[config.mk]
export PLATFORM = asap7
export DESIGN_NAME = wb_port_arbiter
export DESIGN_NICKNAME = d
export VERILOG_FILES = /design/src/rtl/wb_port_arbiter.sv
export SDC_FILE = /design/constraint.sdc
export NUM_CORES = 1
export LEC_CHECK = 0
export BUFFER_PORTS_ARGS = -buffer_cell BUFx3_ASAP7_75t_R
export CAP_MARGIN = 20
export CELL_PAD_IN_SITES_DETAIL_PLACEMENT = 1
export CELL_PAD_IN_SITES_GLOBAL_PLACEMENT = 2
export CORE_UTILIZATION = 28
export CORNER = TC
export CTS_CLUSTER_DIAMETER = 30
export DETAILED_ROUTE_END_ITERATION = 16
export PLACE_DENSITY_LB_ADDON = 0.1
export SYNTH_ARGS = -nofsm -noshare
export SYNTH_HDL_FRONTEND = slang
export SYNTH_SLANG_ARGS = --single-unit
export TNS_END_PERCENT = 100
[constraint.sdc]
# times in ps, capacitances in fF
create_clock -name clk -period 250 [get_ports clk]
set_input_delay 37.5 -clock clk [delete_from_list [all_inputs] [get_ports clk]]
set_output_delay 37.5 -clock clk [all_outputs]
set_load 2 [all_outputs]
[src/rtl/wb_port_arbiter.sv]
// -----------------------------------------------------------------------------
// wb_port_arbiter
//
// Shares the single register-file write-back port between two producers:
// requester A (ALU result) and requester B (load data). The arbiter grants at
// most one requester per cycle using valid/ready handshakes. It round-robins
// between the two under contention. It drives the select of the 2:1 write-back
// data mux and registers the winning write for the register file.
//
// Ports
//   clk, rst_n          rising-edge clock, asynchronous active-low reset
//   stall               write-back stall; while high nothing is granted
//   a_valid/addr/data   requester A write request (ALU)
//   a_ready             A accepted this cycle (combinational grant)
//   b_valid/addr/data   requester B write request (load)
//   b_ready             B accepted this cycle (combinational grant)
//   mux_sel             write-back data mux select, 0=A, 1=B (combinational,
//                       holds its last value when nothing is granted)
//   rf_we/waddr/wdata   registered register-file write, one cycle after the
//                       transfer; writes to register 0 are dropped
// -----------------------------------------------------------------------------
module wb_port_arbiter #(
  parameter int W  = 32,
  parameter int AW = 5
) (
  input  logic          clk,
  input  logic          rst_n,
  input  logic          stall,
  input  logic          a_valid,
  input  logic [AW-1:0] a_addr,
  input  logic [W-1:0]  a_data,
  output logic          a_ready,
  input  logic          b_valid,
  input  logic [AW-1:0] b_addr,
  input  logic [W-1:0]  b_data,
  output logic          b_ready,
  output logic          mux_sel,
  output logic          rf_we,
  output logic [AW-1:0] rf_waddr,
  output logic [W-1:0]  rf_wdata
);

  typedef enum logic [1:0] {
    GNT_NONE = 2'b00,
    GNT_A    = 2'b01,
    GNT_B    = 2'b10
  } grant_e;

  // Round-robin pointer: 1 means B won the most recent transfer, so A gets
  // priority on the next contention. It resets to 1, which lets A win first.
  logic          last_b_q,   last_b_d;
  // Registered copy of the mux select. It keeps the datapath select steady
  // through idle cycles instead of snapping back to a default.
  logic          mux_sel_q,  mux_sel_d;
  logic          rf_we_q,    rf_we_d;
  logic [AW-1:0] rf_waddr_q, rf_waddr_d;
  logic [W-1:0]  rf_wdata_q, rf_wdata_d;

  grant_e        grant;
  logic [AW-1:0] win_addr;
  logic [W-1:0]  win_data;

  // Grant decision. It looks only at stall, the valids and the round-robin
  // pointer. It never depends on downstream readiness, because the register
  // file write port always accepts. Readies are held low during reset, so
  // nothing can be accepted while the state is being cleared.
  // NOTE: every signal assigned in an always_comb gets a default on the first
  // line. A path that leaves a signal unassigned would infer a latch.
  always_comb begin
    grant = GNT_NONE;
    if (rst_n && !stall) begin
      unique case ({a_valid, b_valid})
        2'b10:   grant = GNT_A;
        2'b01:   grant = GNT_B;
        2'b11:   grant = last_b_q ? GNT_A : GNT_B;
        default: grant = GNT_NONE;
      endcase
    end
  end

  assign a_ready = (grant == GNT_A);
  assign b_ready = (grant == GNT_B);

  // Winning request. A grant implies the matching valid, so every granted
  // cycle is a transfer.
  always_comb begin
    win_addr = a_addr;
    win_data = a_data;
    if (grant == GNT_B) begin
      win_addr = b_addr;
      win_data = b_data;
    end
  end

  // Next-state logic for the pointer, the select and the write register.
  always_comb begin
    last_b_d   = last_b_q;
    mux_sel_d  = mux_sel_q;
    rf_we_d    = 1'b0;
    rf_waddr_d = rf_waddr_q;
    rf_wdata_d = rf_wdata_q;

    if (grant != GNT_NONE) begin
      last_b_d  = (grant == GNT_B);
      mux_sel_d = (grant == GNT_B);
      // Register 0 is hardwired to zero. The handshake still completes and
      // the pointer still advances, but no write reaches the register file.
      // The address and data registers keep the last real write.
      if (win_addr != '0) begin
        rf_we_d    = 1'b1;
        rf_waddr_d = win_addr;
        rf_wdata_d = win_data;
      end
    end
  end

  // The select follows the grant in the same cycle and falls back to the
  // registered value when idle. Reset clears mux_sel_q and blocks any grant,
  // so mux_sel reads 0 during reset.
  assign mux_sel = (grant == GNT_NONE) ? mux_sel_q : (grant == GNT_B);

  // NOTE: sequential state uses non-blocking assignments only. Every flop then
  // samples pre-edge values no matter what order the statements run in.
  always_ff @(posedge clk or negedge rst_n) begin
    if (!rst_n) begin
      last_b_q   <= 1'b1;
      mux_sel_q  <= 1'b0;
      rf_we_q    <= 1'b0;
      rf_waddr_q <= '0;
      rf_wdata_q <= '0;
    end else begin
      last_b_q   <= last_b_d;
      mux_sel_q  <= mux_sel_d;
      rf_we_q    <= rf_we_d;
      rf_waddr_q <= rf_waddr_d;
      rf_wdata_q <= rf_wdata_d;
    end
  end

  assign rf_we    = rf_we_q;
  assign rf_waddr = rf_waddr_q;
  assign rf_wdata = rf_wdata_q;

endmodule

Word level (Yosys, flattened, before mapping)
Index checks and enable logic that the tools add are counted.
Widths: inputs -> output; s select.
- equality and inequality tests: 5
- mux-type cells: 8
- reductions and logical operators: 6
- operator list (operator ; count):
    $mux 32 ; 1
    $eq 2x2->1 const B ; 3
    $pmux 2 s3 ; 1
    $mux 5 ; 1
    $reduce_bool 5->1 ; 1
    $eq 2x1->1 const B ; 2
    $mux 2 ; 2
    $mux 1 ; 3
    $logic_not 2->1 ; 1
    $reduce_and 2->1 ; 1
    $reduce_bool 2->1 ; 1
    $logic_and 1x1->1 ; 1
    $logic_not 1->1 ; 1
- bits in registers: 40
- input bits: 79
- output and inout port bits: 41
- word-level logic and storage cells: 24

Longest topological paths before layout
Gate-level depths: netlist (run 1).
- depth in word-level cells: 8
- gate-level depth with buffers: 7
- gate-level depth less buffers: 5

Least setup slack after synthesis (run 1)
No wires, ideal clock.
- kind: register -> register
- start point: register last_b_q
- end point: register rf_waddr_q[0], in the netlist rf_waddr[0]
- setup time: 28.5 ps
- arrival time: 236.1 ps
- required time: 221.5 ps
- slack: -14.6 ps
- stages on the path, launching flop included: 8
- path buffers: 2
- clock period less this slack: 264.6 ps
- path through: DFFASRHQNx1 -> INVx1 -> NAND2x2 -> AOI211x1 -> OR3x1 -> BUFx6f -> BUFx12f -> AOI22x1
- longest elaborated chain between the ends: 7
- elaborated cells on any way between the ends: 8
- those cells by class: 1 x eq/ne; 4 x mux; 3 x reduce/logical
- ends and longest elaborated chain (item ; RTL line ; text):
    from (decl) ; 51 ; logic last_b_q, last_b_d;
    from (signal assigned) ; 132 ; last_b_q <= last_b_d;
    $mux 2 * ; 75 ; 2'b11: grant = last_b_q ? GNT_A : GNT_B;
    $pmux 2 s3 * ; 72 ; unique case ({a_valid, b_valid})
    $mux 2 * ; 71 ; if (rst_n && !stall) begin
    $eq 2x2->1 ; 89 ; if (grant == GNT_B) begin
    $mux 5 ; 89 ;
    $reduce_bool 5->1 ; 109 ; if (win_addr != '0) begin
    $reduce_and 2->1 (no line) ; - ;
    to (signal assigned) ; 135 ; rf_waddr_q <= rf_waddr_d;
    to (decl) ; 56 ; logic [AW-1:0] rf_waddr_q, rf_waddr_d;
Mark *: on every way between the ends. The rest lies on a longest branch, timed or not.
A chain may end at the register's enable or synchronous reset.

Worst setup path in the final report (run 1)
- start point: register last_b_q
- end point: register rf_wdata_q[14], in the netlist rf_wdata[14]
- longest elaborated chain between the ends: 7
- elaborated cells on any way between the ends: 9
- those cells by class: 1 x eq/ne; 5 x mux; 3 x reduce/logical
- ends and longest elaborated chain (item ; RTL line ; text):
    $mux 2 * ; 75 ;
    $pmux 2 s3 * ; 72 ;
    $mux 2 * ; 71 ;
    $eq 2x2->1 ; 89 ;
    $mux 5 ; 89 ;
    $reduce_bool 5->1 ; 109 ;
    $reduce_and 2->1 (no line) ; - ;
    to (signal assigned) ; 136 ; rf_wdata_q <= rf_wdata_d;
    to (decl) ; 57 ; logic [W-1:0] rf_wdata_q, rf_wdata_d;
Marked as above.

==> results.md, run 1 <==
* Status: finished, violations left
* Violated checks: setup timing
* Core ar. at 129 µm²
* Die Ht at 13.4 µm
* Final Skew at 3.10 ps
* Pre-Repair DR Iteration Count at 4
* Global-route wire length before repair at 1600 µm
* Hold path cells at 3
* Crit path kind: register to register
* Wirelength, routed at 1070 µm
* Worst r2r src: last_b_q
* Hold Vio Cnt, Final at 0
* Largest net degree at the start of global routing at 41
* Top cell type's share of synthesized area at 41.4%
* Area occupied by multi-input gates at 17.4 µm²
* Post-synth ARST share at 100%
* Cell area after synthesis at 36.7 µm²
* Max-cap violations at 0
* Fillers at 822
* Final Setup Violations at 38
* Internal Power at 0.406 mW
* Worst hold path type: primary input to register
* CTS clk-pin slew, worst paths at 25 ps
* Leak at 44.2 nW
* ANT nets after route at 0
* TritonCTS Buffers at 5
* Pwr dens at 10900 nW/µm²
* Worst r2r path cells at 8
* WP data required at 288 ps
* Die area at 181 µm²
* Clock Latency Late Sink at 57 ps
* Largest area contributor in the synthesized netlist: DFFASRHQNx1
* Clock sink total at 40
* CTS tree: done
* Overall Global Routing Usage at 7.23%
* Synth cell types at 26
* RSZ-0062 raised after global routing: yes
* Area Overhead vs Synth at 49.4%
* Root Buffer Master: BUFx4
* Max transition margin at 59.8%
* DR vias/cell at 6.14
* Placed cells at 476
* Clock power frac at 24.4%
* ANT cells at 0
* Commonest cells post-synth: DFFASRHQNx1 (40), INVx1 (40), AND3x1 (38)
* DRT iter0 DRCs at 65
* Share of total power in sequential cells at 39.6%
* Sw Ratio at 32.2%
* Non-filler cells, final at 502
* Mapped Avg Cell Area at 0.155 µm²
* Top Ports at 120
* Synth Flop Type: DFFASRHQNx1
* Worst VDD drop at 2.63 mV
* Sequential cell area at 15.2 µm²
* Post-Synthesis Cells at 237
* Initial core utilization at 28.4%
* Comb pwr share at 36.0%
* Worst setup EP type: register
* Chip Width at 13.4 µm
* Minimum clock period at 268 ps
* Worst-path fanout max at 8
* Worst path slowest cell: DFFASRHQNx1
* Clock buffer depth at 2
* Startpoint types: register
* Worst-Margin Slew at 129 ps
* CP startpoint: last_b_q
* H-tree depth at 2
* Sequential area share after synthesis at 41.4%
* Fmax at 3730 MHz
* Slowest stage delay, CP at 65 ps
* Switch Pwr at 0.193 mW
* Gr ovfl total at 0
* Yosys warning count at 1
* Residual DRC at 0
* Critical Path, Cell by Cell: INVx2, NAND2x2, BUFx6f, AOI211x1, OR3x2, BUFx3, BUFx12f, AOI22x1
* Layout cell share with drive strength beyond 1 at 42.6%
* PnR Total Power at 0.599 mW
* Final HPWL DP at 768 µm
* Vias in the first global route at 3137
* Setup WS post-layout at -18.1 ps
* Routed len/inst at 2.14 µm
* GPL Wtd Cong at 0.554
* Row count at 42
* Largest cells by area after synthesis: DFFASRHQNx1 (41%), AOI211x1 (17%), AOI22x1 (14%)
* Via count at 3081
* Crit path DAT at 307 ps
* Max Slew Vio Count at 0
* Port Buffers at 119
* Min-Delay Startpoint: a_data[5]
* Fin nets at 496
* Core Util, Final at 42.4%
* Synth Register Bits at 40
* Final worst path period share at 107%
path summary, 6_finish.rpt:
check                                     to  slack, ps
min in group asynchronous       rf_wdata[12]         13
max in group asynchronous           last_b_q        170
worst max-delay path            rf_wdata[14]        -18
worst min register to register   rf_wdata[7]         56
worst min-delay path             rf_wdata[5]          2
worst max register to register  rf_wdata[14]        -18
metal layers:
layer	vias to the layer above	global-route usage [%]	routed length, µm
M4	80	2.97	74
M1	1166	-	-
M5	0	3.39	74
M7	-	0	0
M6	0	0	0
M3	152	14.3	511
M2	1683	14.8	413
power groups by stage:
stage,clock network [mW],logic (mW),registers (mW)
6_report,0.146,0.216,0.237
5_1_grt,0.155,0.229,0.240
4_1_cts,0.150,0.215,0.238
3_5_place_dp,0,0.206,0.242
3_3_place_gp,0,0.205,0.242
2_1_floorplan,0,0.108,0.239
final cells by class:
type                       count  area share, %
clock buffer                   8           2.00
tap                           84           4.47
tie                           40           3.19
sequential                    40           27.7
timing repair buffer         156           27.4
inverter                      42           3.51
multi-input combinational    132           31.7
cell usage in the layout (no fill, tap or decap):
cell,netlist,final
OR3x2,0,1
BUFx3,3,138
OAI21x1,3,3
NOR2x1,1,1
OAI22x1,1,1
OA211x2,1,1
NOR2x2,1,1
AND2x2,2,2
AO22x1,1,1
AO21x1,3,3
INVx1,40,38
BUFx6f,1,11
BUFx8,0,1
TIEHIx1,1,40
AND3x2,0,1
BUFx2,15,1
BUFx4,0,6
DFFASRHQNx1,40,40
INVx2,2,3
BUFx12f,3,4
AOI21x1,2,2
AOI211x1,36,36
AND3x4,1,1
INVx4,0,1
BUFx10,0,2
NAND2x2,1,2
AOI22x1,35,35
AND3x1,38,37
OA21x2,1,1
OR4x1,2,2
BUFx4f,0,1
NAND2x1,2,1
logic make-up (layout without fill, tap and decap cells):
kind of cell           count (synthesis)  after routing  share of synthesized area (%)
other                                  1             40                          0.119
AND/OR/NAND/NOR                       49             49                           12.4
AO/OA/AOI/OAI                         83             83                           34.8
buffers and inverters                 64            206                           11.3
flip-flops                            40             40                           41.4
metrics by stage:
stage                     TNS [ps]  worst slack [ps]  cell area [µm²]  hold WS, ps
after floorplan               -216             -7.44             38.4         10.8
after global placement       -16.2             -1.68             51.1         56.9
after detailed placement      -100             -5.27             51.1         57.0
after CTS                     -527             -16.9             53.7         1.63
after global routing          -848             -27.5             54.8        0.304
final                         -493             -18.1             54.8         2.23
repair_timing:
action / in CTS / in global routing
gates resized for setup: 19 / 14
pin swaps: 16 / 9
hold buffers: 1 / 0
setup endpoints to repair: 22 / 39
hold endpoints to repair: 1 / 0
gates cloned: 3 / 4
setup buffers: 6 / 6
sequential cells by signal, indices dropped and copies added, names as in the netlist:
name and count:
rf_wdata 32, rf_we 1, mux_sel_q 1, rf_waddr 5, last_b_q 1
critical path, delay by kind of cell, from the launching register on:
kind / cells / cell delay, ps
AOI/OAI and AO/OA: 2 / 36
buffers and inverters: 4 / 82
DFF: 1 / 65
and+or+nand+nor: 2 / 64
No activity file was read; power rests on OpenSTA's default activity.
==> run 2: changes to the inputs <==
- ABC_AREA: unset -> 1
==> results.md, run 2 <==
* Area Overhead vs Synth at 46.2%
* Largest area contributor in the synthesized netlist: DFFASRHQNx1
* Fillers at 984 (+20%)
* CP dominant cell by count: NAND2x2
* ANT nets after route at 0 (unchanged)
* Worst-path fanout max at 6 (-2)
* Crit path DAT at 337 ps (+31 ps)
* Worst path slowest cell: DFFASRHQNx1
* Final Setup Violations at 39 (+2.6%)
* Clock buffer depth at 2 (unchanged)
* CTS tree: done
* Gr ovfl total at 0 (unchanged)
* Mapped Avg Cell Area at 0.133 µm² (-14%)
* Leak at 50.3 nW (+14%)
* Post-DP Area at 58.5 µm² (+15%)
* Sw Ratio at 36.9% (+4.6 points)
* Yosys warning count at 1 (unchanged)
* Final Skew at 2.89 ps (-0.214 ps)
* Delay-heaviest family, CP: simple AND/OR/NAND/NOR gates
* Pre-Repair DR Iteration Count at 2 (-2)
* Worst setup EP type: register
* Worst VDD drop at 2.54 mV (-3.3%)
* Die Ht at 14.3 µm (+6.3%)
* Final HPWL DP at 864 µm (+13%)
* Comb pwr share at 48.5% (+13 points)
* Most frequent cells in the layout: BUFx3 (138), NAND2x2 (71), INVx1 (47)
* Sequential area share after synthesis at 35.9% (-5.5 points)
* Worst hold path type: primary input to async pin
* CTS clk-pin slew, worst paths at 24 ps (about the same)
* Core ar. at 149 µm² (+15%)
* Clock Latency Late Sink at 57 ps (about the same)
* Row count at 45 (+7.1%)
* Post-synth ARST share at 100% (unchanged)
* Synth Flop Type: DFFASRHQNx1
* Fin nets at 584 (+18%)
* Switch Pwr at 0.233 mW (+21%)
* Die area at 204 µm² (+13%)
* Via count at 3289 (+6.8%)
* Port Buffers at 119 (unchanged)
* Top-count cell post-synth: NAND2x1
* Pwr dens at 10200 nW/µm² (-6.5%)
* Wirelength, routed at 1070 µm (unchanged)
* RSZ-0062 raised after global routing: yes
* Startpoint types: register
* Violated checks: setup timing
* Overall Global Routing Usage at 6.39% (-0.85 points)
* Top Ports at 120 (unchanged)
* Slowest stage delay, CP at 68 ps (+3 ps)
* Clock power frac at 19.3% (-5.1 points)
* Internal Power at 0.399 mW (-1.8%)
* DR vias/cell at 5.52 (-10%)
* Commonest non-fill, non-tap cell in the layout: BUFx3
* Max reg flops at 32 (unchanged)
* WP data required at 291 ps (+3 ps)
* Largest cells by area after synthesis: DFFASRHQNx1 (36%), NAND2x2 (19%), NAND2x1 (12%)
* Minimum clock period at 296 ps (+27.7 ps)
* Root Buffer Master: BUFx4
* Max Slew Vio Count at 0 (unchanged)
* Setup WS post-layout at -45.9 ps (-27.7 ps)
* Crit path kind: register to register
* ANT cells at 0 (unchanged)
* Commonest cells post-synth: NAND2x1 (57), NAND2x2 (56), INVx1 (48)
* Vias in the first global route at 3349 (+6.8%)
* Synth Register Bits at 40 (unchanged)
* Routed len/inst at 1.80 µm (-16%)
* Hold_ws at 4.40 ps (+2.16 ps)
* Clock sink total at 40 (unchanged)
* Largest net degree at the start of global routing at 30 (-27%)
* Initial core utilization at 28.4% (about the same)
* Status: finished, violations left
* Max transition margin at 70.7% (+11 points)
* Fmax at 3380 MHz (-9.4%)
* Global-route wire length before repair at 1660 µm (+3.3%)
* Top cell type's share of synthesized area at 35.9% (-5.5 points)
* Critical Path, Cell by Cell: INVx2, AOI21x1, NAND2x2, NAND2x1, NAND2x1, NOR2x2, INVx2, OAI21x1, BUFx6f, BUFx6f, NAND2x2, NAND2x2
* Chip Width at 14.3 µm (+6.3%)
* Cell area after synthesis at 42.3 µm² (+15%)
* Residual DRC at 0 (unchanged)
* Share of total power in sequential cells at 32.2% (-7.4 points)
* Hold Vio Cnt, Final at 0 (unchanged)
* Layout cell share with drive strength beyond 1 at 49.2% (+6.6 points)
* DRT iter0 DRCs at 65 (unchanged)
* H-tree depth at 2 (unchanged)
* Max-cap violations at 0 (unchanged)
* Synth cell types at 21 (-19%)
* Final worst path period share at 118% (+11 points)
* Hold buffers post-CTS at 0 (-1)
* Worst-Margin Slew at 93.8 ps (-34.8 ps)
* Post-Synthesis Cells at 318 (+34%)
* Design area at 61.8 µm² (+13%)
* TritonCTS Buffers at 5 (unchanged)
* GPL Wtd Cong at 0.536 (-3.2%)
* Buf+Inv Stages, Crit Path at 4 (unchanged)
[run 2: final cells by class]
cell class	instances	area (µm²)	share of cell area, %
Clock buffer	7	0.787	1.27
Tie cell	40	1.75	2.83
Inverter	50	2.23	3.61
Timing Repair Buffer	159	15.7	25.5
Sequential cell	40	15.2	24.5
Clock inverter	1	0.0729	0.118
Multi-Input combinational cell	209	23.4	37.9
Tap cell	90	2.62	4.25
[run 2: worst reg2reg max path: stages (launching register included)]
cell and delay [ps]:
DFFASRHQNx1 68, INVx2 13, AOI21x1 23, NAND2x2 20, NAND2x1 18, NAND2x1 17, NOR2x2 16, INVx2 9
OAI21x1 18, BUFx6f 26, BUFx6f 29, NAND2x2 12, NAND2x2 12
[run 2: timing repair]
action	4_1_cts	5_1_grt
hold endpoints to repair	0	0
setup buffers	1	2
cloned	0	4
pin swaps	5	10
gates resized for setup	9	28
endpoints found under the setup margin	41	41
[run 2: power groups by stage]
stage | logic, mW | clock network (mW) | registers, mW
3_3_place_gp | 0.296 | 0 | 0.208
6_report | 0.306 | 0.122 | 0.203
3_5_place_dp | 0.297 | 0 | 0.208
4_1_cts | 0.301 | 0.126 | 0.204
2_1_floorplan | 0.190 | 0 | 0.207
5_1_grt | 0.323 | 0.132 | 0.205
[run 2: cell families after synthesis]
| family | count (synthesis) | synth area share, % |
|---|---|---|
| compound gates | 53 | 12.2 |
| buf+inv | 68 | 10.7 |
| flops | 40 | 35.9 |
| other cells | 1 | 0.104 |
| simple gates | 156 | 41.2 |
[run 2: layer usage]
metal  vias to the layer above  global-route usage (%)  wire [µm]
M5                           0                    3.23         66
M4                          72                    1.99         62
M3                         153                    12.1        496
M6                           0                       0          0
M2                        1754                    14.0        449
M1                        1310                       -          -
M7                           -                       0          0
[run 2: path summary, 6_finish.rpt]
check                                start            to  slack (ps)  cells after the start
max in group asynchronous            rst_n      last_b_q         204                      3
worst max-delay path              last_b_q   rf_wdata[0]         -46                     12
min in group clk                a_data[20]  rf_wdata[20]          16                      4
worst min register to register   mux_sel_q     mux_sel_q          59                      1
worst max register to register    last_b_q   rf_wdata[0]         -46                     12
worst min-delay path                 rst_n  rf_wdata[16]           4                      2
[run 2: per-stage QoR]
step                      utilization, %  worst slack (ps)  TNS, ps  instances  total power, mW
after floorplan                        -             -58.3    -2023        357            0.397
after global placement              39.3             -42.5    -1430        583            0.503
after detailed placement            39.3             -44.2    -1514        583            0.505
after CTS                           40.2             -47.4    -1651        591            0.630
after global routing                41.5             -60.5    -2135        596            0.660
final                               41.5             -45.9    -1558        596            0.632
==> run 3: changes to the inputs <==
- CORE_UTILIZATION: 28 -> 29
==> results.md, run 3 (synthesis results as in run 2) <==
* Status: finished, violations left
* Violated checks: setup timing
* DRT M2 WL at 389 µm (-13%)
* Crit path DAT at 343 ps (+6 ps)
* RR Endpoint: rf_wdata[8]
* WP depth at 11 (-1)
* CTS tree: done
* Top Ports at 120 (unchanged)
* Delay-heaviest family, CP: simple AND/OR/NAND/NOR gates
* Final worst path period share at 121% (+2.9 points)
* Commonest non-fill, non-tap cell in the layout: BUFx3
* Port Buffers at 119 (unchanged)
* Clock Latency Late Sink at 57 ps (about the same)
* Final Skew at 2.77 ps (-0.117 ps)
* Worst-Margin Slew at 90.9 ps (-2.83 ps)
* Max reg flops at 32 (unchanged)
* Hold Vio Cnt, Final at 0 (unchanged)
* Routed len/inst at 1.70 µm (-5.7%)
* M3 wire length at 457 µm (-7.9%)
* Hold_ws at 4.00 ps (-0.403 ps)
* Minimum clock period at 303 ps (+7.24 ps)
* Vias in the first global route at 3422 (+2.2%)
* Largest net degree at the start of global routing at 29 (-3.3%)
* Hold buffers post-CTS at 0 (unchanged)
* Global-route wire length before repair at 1600 µm (-3.7%)
* WP data required at 290 ps (about the same)
* Worst VDD drop at 2.48 mV (-2.6%)
* Fin nets at 582 (-0.34%)
* GR Util M3 at 12.3% (+0.23 points)
* Wirelength, routed at 1000 µm (-6.5%)
* Crit path kind: register to register
* DRT iter0 DRCs at 29 (-55%)
* Row count at 44 (-2.2%)
* Gr ovfl total at 0 (unchanged)
* ANT cells at 0 (unchanged)
* Dpl ws at -60.4 ps (-16.2 ps)
* Via count at 3201 (-2.7%)
* CP startpoint: last_b_q
* Leak at 49.1 nW (-2.3%)
* CTS clk-pin slew, worst paths at 22 ps (-2 ps)
* Critical Path, Cell by Cell: BUFx3, OAI21x1, NOR2x2, NAND2x1, NAND2x1, NOR2x2, INVx2, OAI21x1, BUFx10, NAND2x2, NAND2x2
* Worst-path fanout max at 16 (+10)
* Worst r2r path cells at 11 (-1)
* Pre-Repair DR Iteration Count at 3 (+1)
* M4 GRT Util at 2.61% (+0.62 points)
* ANT nets after route at 0 (unchanged)
* GPL Wtd Cong at 0.533 (-0.62%)
* RSZ-0062 raised after global routing: yes
* Slowest stage delay, CP at 68 ps (about the same)
* H-tree depth at 2 (unchanged)
* Worst setup EP type: register
* Area Overhead vs Synth at 44.7%
* Max transition margin at 71.6% (+0.88 points)
* Clock sink total at 40 (unchanged)
* Final HPWL DP at 816 µm (-5.5%)
* Most Used Layer, Global Route: M2
* Worst r2r src: last_b_q
* Buf+Inv Stages, Crit Path at 3 (-1)
* Max-cap violations at 0 (unchanged)
* Global routing usage on M2 at 13.5% (-0.53 points)
* Root Buffer Master: BUFx4
* Layout cell share with drive strength beyond 1 at 48.1% (-1.1 points)
* DR vias/cell at 5.42 (-1.9%)
* Setup WS post-layout at -53.1 ps (-7.24 ps)
* Initial core utilization at 29.5% (+1.2 points)
* Worst path slowest cell: DFFASRHQNx1
* Overall Global Routing Usage at 6.46% (+0.073 points)
* Core ar. at 143 µm² (-3.9%)
* Worst hold path type: primary input to async pin
* PnR Total Power at 0.627 mW (-0.71%)
* Max Slew Vio Count at 0 (unchanged)
* Fmax at 3300 MHz (-2.4%)
* Die Ht at 14.1 µm (-1.5%)
* Startpoint types: register
* Chip Width at 14.1 µm (-1.5%)
* M4 wire len at 75 µm (+21%)
* Pwr dens at 10300 nW/µm² (+0.38%)
* TritonCTS Buffers at 5 (unchanged)
* Die area at 198 µm² (-3.0%)
* Most frequent cells in the layout: BUFx3 (139), NAND2x2 (67), INVx1 (47)
* Residual DRC at 0 (unchanged)
* Setup slack, reg-to-reg at -53 ps (-7 ps)
* Final Setup Violations at 40 (+2.6%)
* Clock buffer depth at 2 (unchanged)
run 3: what timing repair did:
item,CTS,global route
cloned,2,2
pin swaps,6,5
gates resized for setup,18,13
endpoints found under the setup margin,40,41
setup buffers,1,5
run 3: cell type report:
class / count / area, µm²
Fill cell: 977 / 81.9
Multi-Input combinational cell: 209 / 23.2
Timing Repair Buffer: 157 / 15.4
Sequential cell: 40 / 15.2
Tap cell: 88 / 2.57
Inverter: 50 / 2.23
Tie cell: 40 / 1.75
Clock buffer: 7 / 0.860
run 3: metal layers:
layer | share of wire [%] | vias up
M7 | 0 | -
M6 | 0 | 0
M5 | 8.1 | 0
M4 | 7.5 | 85
M3 | 46 | 156
M2 | 39 | 1656
M1 | - | 1304
run 3: how the worst max path moves through the flow:
stage | end | slack [ps]
floorplan | rf_waddr[0] | -58
global placement | rf_wdata[20] | -56
detailed placement | rf_wdata[22] | -60
CTS | rf_wdata[6] | -53
global route | rf_waddr[0] | -66
finish | rf_wdata[8] | -53
run 3: worst register-to-register path, delay by kind of cell, from the launching register on:
family                 cells  stage delay (ps)
AND/OR/NAND/NOR            6              102
AO/OA/AOI/OAI              2               44
flip-flops                 1               68
buffers and inverters      3               73
run 3: where the power goes:
group / internal, mW / switching (mW)
logic: 0.146 / 0.157
clock network: 0.0628 / 0.0590
registers: 0.193 / 0.0100
run 3: stage by stage:
step	instances	instance area (µm²)	utilization, %	setup TNS [ps]
after floorplan	357	44.3	-	-2023
after global placement	575	57.9	40.5	-1925
after detailed placement	575	57.9	40.5	-2021
after CTS	585	60.1	42.0	-1956
after global routing	591	61.1	42.7	-2417
final	591	61.1	42.7	-1947
